### config.mk
export PLATFORM = ihp-sg13g2
export DESIGN_NAME = updi_rx_buffer
export DESIGN_NICKNAME = d
export VERILOG_FILES = /design/src/rtl/updi_rx_buffer.sv
export SDC_FILE = /design/constraint.sdc
export NUM_CORES = 1
export LEC_CHECK = 0
export BUFFER_PORTS_ARGS = -buffer_cell sg13g2_buf_1
export CORE_ASPECT_RATIO = 0.6
export CORE_MARGIN = 20
export CORE_UTILIZATION = 50
export CTS_CLUSTER_DIAMETER = 40
export CTS_CLUSTER_SIZE = 6
export DETAILED_ROUTE_END_ITERATION = 12
export GPL_TIMING_DRIVEN = 0
export PLACE_DENSITY = 0.73
export SETUP_SLACK_MARGIN = 0.3
export SLEW_MARGIN = 10
export SYNTH_ARGS = -nofsm -noshare
export SYNTH_HDL_FRONTEND = slang
export SYNTH_SLANG_ARGS = --single-unit
export TNS_END_PERCENT = 10
### constraint.sdc
create_clock -name clk -period 1.6 [get_ports clk]
set_input_delay 0.16 -clock clk [delete_from_list [all_inputs] [get_ports clk]]
set_output_delay 0.16 -clock clk [all_outputs]
set_load 0.02 [all_outputs]
### src/rtl/updi_rx_buffer.sv
// updi_rx_buffer: receive-side buffer behind the UPDI UART receiver.
// It drops the echoes of bytes the host transmitted on the half-duplex
// line. It queues every other byte, together with its parity-error tag,
// in a FIFO that drains through a valid/ready port to the command
// sequencer.
module updi_rx_buffer #(
  parameter int DATA_BITS = 8,
  parameter int DEPTH     = 16
) (
  input  logic                     clk,
  input  logic                     rst,
  input  logic [DATA_BITS-1:0]     in_data,
  input  logic                     in_valid,
  input  logic                     in_error,
  input  logic                     echo_add,
  input  logic                     flush,
  output logic [DATA_BITS-1:0]     out_data,
  output logic                     out_error,
  output logic                     out_valid,
  input  logic                     out_ready,
  output logic [$clog2(DEPTH):0]   count,
  output logic [$clog2(DEPTH):0]   echo_pending,
  output logic                     overflow,
  output logic                     echo_error
);

  localparam int AW = $clog2(DEPTH);
  localparam int CW = AW + 1;
  localparam logic [CW-1:0] ECHO_MAX = '1;
  localparam logic [CW-1:0] FULL_CNT = CW'(DEPTH);

  // Entry layout: {error_flag, data}; error entries always carry data 0.
  logic [DATA_BITS:0] mem [DEPTH];
  logic [AW-1:0]      wr_ptr;
  logic [AW-1:0]      rd_ptr;

  logic               event_any;
  logic               echo_hit;
  logic               push_req;
  logic               push_ok;
  logic               pop;
  logic [CW-1:0]      echo_nxt;
  logic [DATA_BITS:0] entry;
  logic [DATA_BITS:0] head;

  // Classify the incoming event and decide the push, the pop and the next echo count.
  always_comb begin
    // NOTE: every signal gets a default first so no path leaves it unassigned (no latch).
    echo_nxt  = echo_pending;
    event_any = in_valid | in_error;
    echo_hit  = event_any && (echo_pending != '0);
    push_req  = event_any && !echo_hit;
    pop       = out_valid && out_ready;
    push_ok   = push_req && ((count != FULL_CNT) || pop);
    entry     = in_error ? {1'b1, {DATA_BITS{1'b0}}} : {1'b0, in_data};
    if (echo_hit) begin
      // A same-cycle echo_add replaces the echo being consumed.
      if (!echo_add) echo_nxt = echo_pending - 1'b1;
    end else if (echo_add && (echo_pending != ECHO_MAX)) begin
      echo_nxt = echo_pending + 1'b1;
    end
  end

  // Control state: pointers, occupancy, echo counter and sticky flags.
  always_ff @(posedge clk or negedge rst) begin
    if (!rst) begin
      // NOTE: sequential state uses non-blocking assignments only, so every register updates from pre-edge values.
      wr_ptr       <= '0;
      rd_ptr       <= '0;
      count        <= '0;
      echo_pending <= '0;
      overflow     <= 1'b0;
      echo_error   <= 1'b0;
    end else if (flush) begin
      wr_ptr       <= '0;
      rd_ptr       <= '0;
      count        <= '0;
      echo_pending <= '0;
      overflow     <= 1'b0;
      echo_error   <= 1'b0;
    end else begin
      echo_pending <= echo_nxt;
      if (echo_hit && in_error)   echo_error <= 1'b1;
      if (push_req && !push_ok)   overflow   <= 1'b1;
      if (push_ok)                wr_ptr     <= wr_ptr + 1'b1;
      if (pop)                    rd_ptr     <= rd_ptr + 1'b1;
      if (push_ok && !pop)        count      <= count + 1'b1;
      else if (!push_ok && pop)   count      <= count - 1'b1;
    end
  end

  // Entry storage, written at the write pointer on an accepted push.
  always_ff @(posedge clk) begin
    // NOTE: the storage array has no reset; out_valid masks whatever it holds.
    if (!flush && push_ok) mem[wr_ptr] <= entry;
  end

  // Head-of-FIFO outputs, forced to zero while the FIFO is empty.
  always_comb begin
    out_valid = (count != '0);
    head      = mem[rd_ptr];
    out_data  = out_valid ? head[DATA_BITS-1:0] : '0;
    out_error = out_valid ? head[DATA_BITS] : 1'b0;
  end

endmodule
======== Word level (Yosys, flattened, before mapping) ========
Memory sizes are Yosys's and may differ from the RTL's.
Cells that the tools add are included.
word-level totals
  bits in registers ....................... 20
  RAM bits ................................ 144
  bits of input ports ..................... 15
  output and inout bits ................... 22
  word-level logic and storage cells ...... 61
  memories kept ........................... 1
cells by class
  $add $sub $neg .......................... 6
  equality and inequality tests ........... 3
  mux-type cells .......................... 20
  bitwise operators ....................... 1
  reduce and logical (&&, ||, !) cells .... 24
memory list
  memory  words  width  read ports  clocked after memory_dff  wr ports  RTL line  RTL
  mem     16     9      1           0                         1         33        logic [DATA_BITS:0] mem [DEPTH];
operators by type and width
  cell                                                                count
  5-bit two-way mux                                                   7
  4-bit two-way mux                                                   4
  5-bit by 1-bit adder with 5-bit output, second input constant       2
  1-bit logical AND                                                   10
  5-bit inequality test, second input constant                        2
  5-bit nonzero test                                                  2
  5-bit by 1-bit subtractor with 5-bit output, second input constant  2
  9-bit two-way mux                                                   1
  4-bit by 1-bit adder with 4-bit output, second input constant       2
  8-bit two-way mux                                                   1
  2-bit nonzero test                                                  4
  1-bit two-way mux                                                   7
  3-bit nonzero test                                                  2
  1-bit logical NOT                                                   4
  3-bit inequality test, second input constant                        1
  2-bit AND reduction                                                 1
  1-bit logical OR                                                    1
  1-bit OR                                                            1

======== Longest topological paths before layout ========
Gate-level depths: netlist (run 1).
  word-level depth ........................ 10
  depth in mapped cells ................... 9
  gate-level depth less buffers ........... 5

======== Worst setup path before layout (run 1) ========
No wires, ideal clock.
  path kind ............................... flip-flop to flip-flop
  start ................................... reg echo_pending[1]
  end ..................................... mem mem[7][1] in the netlist's numbering
  library setup time ...................... 0.118 ns
  arrival ................................. 1.222 ns
  data required time ...................... 1.482 ns
  path slack .............................. 0.260 ns
  stages on the path, launching flop included .. 9
  buffers on the path ..................... 4
  period minus slack after synthesis ...... 1.340 ns
  path through ............................ dfrbpq_1 buf_8 or3_1 buf_4 a221oi_1 buf_4 nand4_1 buf_4 mux2_1
on the way
  longest elaborated chain between the ends .. 8
ends and longest elaborated chain
  what                                     RTL line  RTL
  start, declared                          22        output logic [$clog2(DEPTH):0] echo_pending,
  start signal, assigned                   82        echo_pending <= echo_nxt;
  5-bit nonzero test                       51        echo_hit = event_any && (echo_pending != '0);
  1-bit logical AND                        51
  1-bit logical NOT                        52        push_req = event_any && !echo_hit;
  1-bit logical AND                        52
  1-bit logical AND                        54        push_ok = push_req && ((count != FULL_CNT) || pop);
  1-bit logical AND                        95        if (!flush && push_ok) mem[wr_ptr] <= entry;
  1-bit two-way mux                        95
  1-bit two-way mux (not written as such)  95
  end, declared                            33
No other way between the ends.

======== Worst setup path after layout (run 1) ========
  start ................................... reg rd_ptr[1]
  end ..................................... out out_data[2]
on the way
  longest elaborated chain between the ends .. 2
ends and longest elaborated chain
  what                    RTL line  RTL
  start, declared         35        logic [AW-1:0] rd_ptr;
  start signal, assigned  86        if (pop) rd_ptr <= rd_ptr + 1'b1;
  memory read 16 x 9 bit  n/a
  8-bit two-way mux       102       out_data = out_valid ? head[DATA_BITS-1:0] : '0;
  end, declared           17        output logic [DATA_BITS-1:0] out_data,
No other way between the ends.

==> results of run 1 <==
## metrics by stage
step / setup TNS (ns) / total power [mW] / hold slack (ns) / instance area [sq um] / std cells
final: -0.3573 / 14.85 / 0.1225 / 19720 / 899
after floorplan: 0 / 8.556 / 0.2570 / 15640 / 736
after detailed placement: -31.92 / 9.322 / 0.2798 / 16210 / 814
after global routing: -2.383 / 15.28 / 0.1174 / 19720 / 899
after global placement: -1.162 / 9.132 / 0.2742 / 15880 / 769
after CTS: -0.5424 / 14.58 / 0.09607 / 19380 / 883
## final cells by class
class | instances | area (sq um) | share of cell area
Tie cell | 144 | 1045 | 0.05299
Sequential cell | 164 | 8041 | 0.4078
Inverter | 14 | 76.20 | 0.003864
Buffer | 68 | 1009 | 0.05115
Timing Repair Buffer | 109 | 2070 | 0.1050
Clock buffer | 50 | 1511 | 0.07664
Multi-Input combinational cell | 346 | 5946 | 0.3015
Clock inverter | 4 | 21.77 | 0.001104
## critical path: stages, from the launching register on
cell	delay (ns)
dfrbpq_1	0.17
buf_2	0.09
buf_8	0.08
buf_16	0.08
buf_2	0.10
mux4_1	0.23
mux4_1	0.19
and2_2	0.11
buf_8	0.08
## repair_timing
item,4_1_cts,5_1_grt
gates cloned,0,0
gates resized for setup,193,20
endpoints found under the setup margin,167,169
setup buffers,15,16
pin swaps,14,12
## where the power goes
part           total, mW  switching, mW  internal [mW]
combinational       4.05           1.57           2.48
clock               4.39           1.41           2.98
sequential          6.41          0.184           6.22
## path summary, 6_finish.rpt
path / slack (ns) / cells after the start / start / to
worst min register to register: 0.29 / 2 / echo_error$_DFFE_PN0P_ / echo_error$_DFFE_PN0P_
worst min-delay path: 0.12 / 3 / out_ready / count[4]$_DFFE_PN0P_
worst max register to register: 0.03 / 10 / echo_pending[1]$_DFFE_PN0P_ / mem[13][8]$_DFFE_PP_
min in group asynchronous: 0.20 / 2 / rst / wr_ptr[2]$_DFFE_PN0P_
max in group asynchronous: 1.08 / 3 / rst / wr_ptr[1]$_DFFE_PN0P_
worst max-delay path: -0.06 / 8 / rd_ptr[1]$_DFFE_PN0P_ / out_data[2]
## routing by layer
layer | routed length [um] | up-vias | track usage
Metal1 | - | 2791 | -
Metal2 | 16500 | 2607 | 0.2375
Metal3 | 15570 | 142 | 0.1660
Metal4 | 1355 | 6 | 0.001604
Metal5 | 53 | - | 0
## registers in the layout (all words and copies together) (netlist names)
register,count
count,5
echo_error,1
echo_pending,5
mem,144
overflow,1
rd_ptr,4
wr_ptr,4
## cells in the final DEF, fill, tap and decap left out, drive strengths merged, types with 16 or more instances in the layout
cell    count
buf       227
o21ai      16
nor2       18
nand2      24
mux4       45
tiehi     144
mux2      146
dfrbpq    164
inv        18
## kinds of logic after synthesis
family	share of synthesized area
mux	0.2989
flops	0.5504
simple gates	0.07098
buf+inv	0.04798
compound gates	0.02324
xor+xnor	0.007955
other cells	0.0004972
==> reports/summary.txt, run 1 <==
dpl ws = -0.5808 ns
Util after Layout = 0.6965
Critical Path RT = 1.44 ns
vias in the first global route = 5964
diodes inserted = 0
DR DRC count = 0
critical path capture point type = primary output
Max Fclk = 0.6013 GHz
Starting Density = 0.5155
via count = 5546
ys flop type = dfrbpq_1
failing checks = fanout limit, setup timing
Slew Limit Fails = 0
cells after synthesis = 593
DR pass1 iterations = 4
Synth Warn # = 1
Tmin final = 1.663 ns
Seq cells post-synth = 164
n_taps = 0
share of layout cells above drive strength 1 = 0.1969
min-delay worst type = input pin to register
worst-path maximum fanout = 7
hold_buf cts = 0
TritonCTS clock tree = built
Worst-path clk slew = 0.03 ns
Layout area overhead = 35.10%
Clk Tree Root Cell = buf_8
final setup violation count = 9
Area contributors post-synth = dfrbpq_1, mux2_1, mux4_1, buf_1, buf_4
Post-Syn Area = 14600 sq um
H-tree depth = 5
Avg Cell Area, Syn = 24.62 sq um
Nets = 911
Worst Setup Start Kind = register
First DRT Iteration DRCs = 302
critical path type = register to primary output
CTS Buf Count = 49
PortBufs = 33
Pleak = 736.2 nW
top-count cell post-synth = dfrbpq_1
area share of the largest cell type after synthesis = 0.5504
status = complete, but fails checks
clk_skew = 0.009163 ns
Final ANT Viol Nets = 0
Final HPWL DP = 22810 um
Worst-Skew Late Latency = 0.37 ns
max-cap violation count = 0
initial antenna violation count = 0
gr usage total = 0.09897
Max clock buf depth = 3
Placeable Area = 28320 sq um
max-fanout violation count = 1
Tcrit/Tclk final = 1.039
Routed WL = 33470 um
RSZ-0062 raised after global routing = true
Routability Congestion = 0.4564
proportion of synthesized chip area in sequential cells = 0.5504
Synth cell types = 34
Max VDD drop = 8395 uV
Die Area = 44910 sq um
post-synth top area cell = dfrbpq_1
num rows = 34
Slew HR = 0.8128
IO Count = 37
clk sink count = 164
final hold violation count = 0
critical path arrival = 1.50 ns
total gr overflow = 0
Synth top cells by count = dfrbpq_1, mux2_1, mux4_1
first-pass GRT wire length = 48590 um
WL/cell = 37.23 um
Pwr Density = 753.0 nW/um^2
final worst-path setup slack = -0.06312 ns
largest net degree at the start of global routing = 17
fill cell count = 1111
Die Y = 172.4 um
Via density = 6.169
Worst-Margin Slew = 0.4694 ns
die width = 260.6 um
(Power assumes the default switching activity.)
==> run 2, diff against run 1 <==
Settings changed: BUFFER_PORTS_ARGS -buffer_cell sg13g2_buf_1 to -buffer_cell sg13g2_buf_2, CORE_MARGIN 20 to 18, SKIP_LAST_GASP set to 1.
==> reports/summary.txt, run 2 (synthesis results as in run 1) <==
Die Area = 43200 sq um
Routability Congestion = 0.4409
Max clock buf depth = 3
Worst-path clk slew = 0.03 ns
critical path arrival = 1.54 ns
clk sink count = 164
status = complete, but fails checks
dpl ws = -0.6460 ns
Via density = 6.195
IO Count = 37
largest net degree at the start of global routing = 17
Setup TNS = -2.790 ns
Starting Density = 0.5155
CTS Buf Count = 49
total gr overflow = 0
DR DRC count = 0
Largest Register = mem
final setup violation count = 75
RSZ-0062 raised after global routing = true
Critical Path RT = 1.44 ns
share of layout cells above drive strength 1 = 0.1931
vias in the first global route = 5914
Layout area overhead = 30.76%
WL/cell = 36.90 um
PortBufs = 33
diodes inserted = 0
H-tree depth = 5
Worst-Margin Slew = 0.3731 ns
biggest regs = mem x144, count x5, echo_pending x5
Clk Tree Root Cell = buf_8
DR pass1 iterations = 4
first-pass GRT wire length = 48760 um
Worst Setup Start Kind = register
Final ANT Viol Nets = 0
min-delay worst type = input pin to register
critical path capture point type = primary output
Routed WL = 33250 um
Max Fclk = 0.5894 GHz
commonest cells after routing, fill and taps aside = dfrbpq_1, mux2_1, tiehi
origin of the critical flop-to-flop path = echo_pending[0]$_DFFE_PN0P_
Slew HR = 0.8512
num rows = 34
Tcrit/Tclk final = 1.060
Pleak = 753.8 nW
Worst-Skew Late Latency = 0.37 ns
Nets = 913
max-cap violation count = 0
max-fanout violation count = 1
Pwr Total = 14.80 mW
Final HPWL DP = 24280 um
Util after Layout = 0.6741
Placeable Area = 28320 sq um
via count = 5582
hold path start = out_ready
commonest non-fill, non-tap cell in the layout = dfrbpq_1
final worst-path setup slack = -0.09678 ns
Pwr Density = 775.6 nW/um^2
die width = 256.6 um
Crit. Startpoint = rd_ptr[0]$_DFFE_PN0P_
Tmin final = 1.697 ns
final hold violation count = 0
critical path type = register to primary output
n_taps = 0
Max VDD drop = 11440 uV
worst-path maximum fanout = 7
clk_skew = 0.006221 ns
gr usage total = 0.1032
TritonCTS clock tree = built
Largest register FFs = 144
failing checks = fanout limit, setup timing
Slew Limit Fails = 0
First DRT Iteration DRCs = 289
initial antenna violation count = 0
Die Y = 168.4 um
[run 2: cell types whose count changed in the layout (fill, tap and decap cells not counted), sizes merged]
cell and delta:
buf +2
[run 2: through the flow]
stage               hold slack (ns)  cell area (sq um)  instances
global placement             0.2736              15940        769
CTS                          0.1127              18940        895
finish                       0.1392              19090        901
global route                 0.1146              19090        901
detailed placement           0.2800              16270        814
floorplan                    0.2570              15640        736
[run 2: where the power goes]
part / switching, mW / internal [mW] / total [mW]
logic: 1.55 / 2.48 / 4.03
registers: 0.182 / 6.22 / 6.40
clock network: 1.39 / 2.98 / 4.37
[run 2: repair_timing]
item	4_1_cts	5_1_grt
pin swaps	7	7
cloned	0	0
setup buffers	27	6
hold buffers	0	0
gates resized for setup	116	17
endpoints found under the setup margin	169	170
[run 2: cell type report]
cell class | instances | area, sq um
fill | 1185 | 9228
clock inverter | 4 | 21.77
clock buffer | 50 | 1511
tie | 144 | 1045
multi-input combinational | 346 | 5871
sequential | 164 | 8038
inverter | 14 | 76.20
buffer | 68 | 954.4
timing repair buffer | 111 | 1569
[run 2: critical path, stage by stage (launching register included)]
cell and delay [ns]:
dfrbpq_1 0.18, buf_8 0.08, buf_16 0.07, buf_16 0.08
buf_16 0.07, buf_16 0.08, mux4_1 0.21, mux4_1 0.20
and2_1 0.11, buf_8 0.08
[run 2: final timing paths]
path	depth (start not counted)	endpoint	slack [ns]
setup reg to reg	11	mem[1][5]$_DFFE_PP_	-0.08
min in group asynchronous	2	wr_ptr[2]$_DFFE_PN0P_	0.23
setup / recovery	9	out_data[0]	-0.1
hold reg to reg	2	mem[5][8]$_DFFE_PP_	0.29
max in group asynchronous	3	wr_ptr[0]$_DFFE_PN0P_	1.04
hold / removal	3	count[4]$_DFFE_PN0P_	0.14
[run 2: layer usage]
layer | track usage | routed length [um] | vias up
Metal5 | 0 | 85 | -
Metal4 | 0.0002016 | 670 | 9
Metal3 | 0.1860 | 16460 | 126
Metal1 | - | - | 2781
Metal2 | 0.2304 | 16030 | 2666
==> run 3, diff against run 2 <==
Settings changed: BUFFER_PORTS_ARGS -buffer_cell sg13g2_buf_2 to -buffer_cell sg13g2_buf_1, MAX_ROUTING_LAYER set to Metal4.
==> reports/summary.txt, run 3 (synthesis results as in run 1) <==
status = complete, but fails checks
failing checks = fanout limit, setup timing
Net Switching = 3.194 mW
Die Y = 168.4 um
Worst-Margin Slew = 0.4101 ns
Final ANT Viol Nets = 0
Clock power frac = 0.296
largest net degree at the start of global routing = 17
Top delay family on crit path = buffers and inverters
critical path arrival = 1.94 ns
Tmin final = 1.701 ns
Final HPWL DP = 24220 um
critical path, cell by cell = buf_8 > nor4_2 > buf_2 > buf_1 > buf_1 > buf_1 > buf_1 > buf_1 > buf_1 > buf_1 > buf_1 > buf_1 > buf_1 > buf_1 > buf_1 > nand3_1 > a21oi_1
Pwr Total = 14.81 mW
critical path capture point type = register
DR DRC count = 0
max-cap violation count = 0
P_int = 11.61 mW
biggest regs = mem x144, count x5, echo_pending x5
num rows = 34
Slew Limit Fails = 0
DR pass1 iterations = 4
share of layout cells above drive strength 1 = 0.1687
Max Fclk = 0.5878 GHz
initial antenna violation count = 0
PortBufs = 33
Max clock buf depth = 3
CP max-delay cell = dfrbpq_1
DP Cell Count = 814
Starting Density = 0.5155
Pwr Density = 773.3 nW/um^2
Logic pwr share = 0.272
Slew HR = 0.8364
IO Count = 37
Post-Layout Cell Count = 907
final hold violation count = 0
Design Area, Final = 19150 sq um
die width = 256.6 um
switching part of the total = 0.2157
diodes inserted = 0
Critical Path RT = 1.84 ns
Worst Setup Start Kind = register
Worst path max stage delay = 0.19 ns
Layout area overhead = 31.16%
final worst-path setup slack = -0.1012 ns
WL/cell = 37.05 um
Routability Congestion = 0.5422
vias in the first global route = 6077
Top cell by count, worst path = buf_1
First DRT Iteration DRCs = 359
via count = 5634
Largest register FFs = 144
critical path type = register to register
clk_skew = 0.009020 ns
gr usage total = 0.1425
Worst Path Buf+Inv = 14
final setup violation count = 55
Setup TNS = -1.939 ns
clk sink count = 164
CTS Buf Count = 49
max-fanout violation count = 1
Clk Tree Root Cell = buf_8
n_taps = 0
H-tree depth = 5
commonest non-fill, non-tap cell in the layout = dfrbpq_1
Largest Register = mem
Pleak = 755.8 nW
min-delay worst type = input pin to register
Via density = 6.212
commonest cells after routing, fill and taps aside = dfrbpq_1, mux2_1, tiehi
Placeable Area = 28320 sq um
Die Area = 43200 sq um
total gr overflow = 0
Routed WL = 33600 um
RSZ-0062 raised after global routing = true
Worst-Skew Late Latency = 0.37 ns
Tcrit/Tclk final = 1.063
Nets = 920
Worst-path clk slew = 0.03 ns
first-pass GRT wire length = 48870 um
DP Area = 16210 sq um
TritonCTS clock tree = built
worst-path maximum fanout = 8
hold_buf cts = 0
Max VDD drop = 10860 uV
sequential share of power = 0.432
run 3: repair_timing:
item / 4_1_cts / 5_1_grt
pin swaps: 3 / 4
setup buffers: 15 / 25
hold endpoints to repair: 0 / 0
gates resized for setup: 116 / 31
setup endpoints to repair: 164 / 168
run 3: routing by layer:
| layer | vias up | track usage | wire length (um) |
|---|---|---|---|
| Metal3 | 160 | 0.1818 | 16210 |
| Metal4 | 0 | 0.001613 | 865 |
| Metal5 | - | - | 0 |
| Metal1 | 2789 | - | - |
| Metal2 | 2685 | 0.2333 | 16530 |
run 3: layout make-up:
class	count	area, sq um
fill	1142	9170
sequential	164	8040
multi-input combinational	346	5888
inverter	14	76.20
clock inverter	4	21.77
buffer	68	978.0
timing repair buffer	118	1593
tie	144	1045
clock buffer	49	1504
run 3: worst paths after layout:
path	endpoint	cells after the start	start	slack (ns)
max in group asynchronous	wr_ptr[0]$_DFFE_PN0P_	3	rst	1.07
hold / removal	count[4]$_DFFE_PN0P_	3	out_ready	0.12
min in group asynchronous	wr_ptr[3]$_DFFE_PN0P_	2	rst	0.21
hold reg to reg	echo_error$_DFFE_PN0P_	2	echo_error$_DFFE_PN0P_	0.29
setup / recovery	overflow$_DFFE_PN0P_	17	count[0]$_DFFE_PN0P_	-0.10
setup reg to reg	overflow$_DFFE_PN0P_	17	count[0]$_DFFE_PN0P_	-0.10
run 3: power groups by stage:
stage,Clock [mW],Sequential [mW],Combinational [mW]
floorplan,0,6.42,2.14
global placement,0,6.41,2.73
detailed placement,0,6.43,2.89
CTS,4.36,6.39,3.66
global route,4.57,6.43,4.22
finish,4.38,6.40,4.03
run 3: stage by stage:
step           hold WS, ns  worst slack, ns  utilization
2_1_floorplan       0.2570           0.3074            -
3_3_place_gp        0.2724          -0.1674       0.5609
3_5_place_dp        0.2793          -0.6314       0.5724
4_1_cts            0.09193          -0.1460       0.6610
5_1_grt             0.1124          -0.1924       0.6762
6_report            0.1189          -0.1012       0.6762
run 3: worst register-to-register path, stage by stage (launching register included):
cell and delay (ns):
dfrbpq_1 0.19, buf_8 0.09, nor4_2 0.13, buf_2 0.13
buf_1 0.09, buf_1 0.08, buf_1 0.08, buf_1 0.06
buf_1 0.07, buf_1 0.07, buf_1 0.07, buf_1 0.07
buf_1 0.07, buf_1 0.07, buf_1 0.06, buf_1 0.06
nand3_1 0.07, a21oi_1 0.10
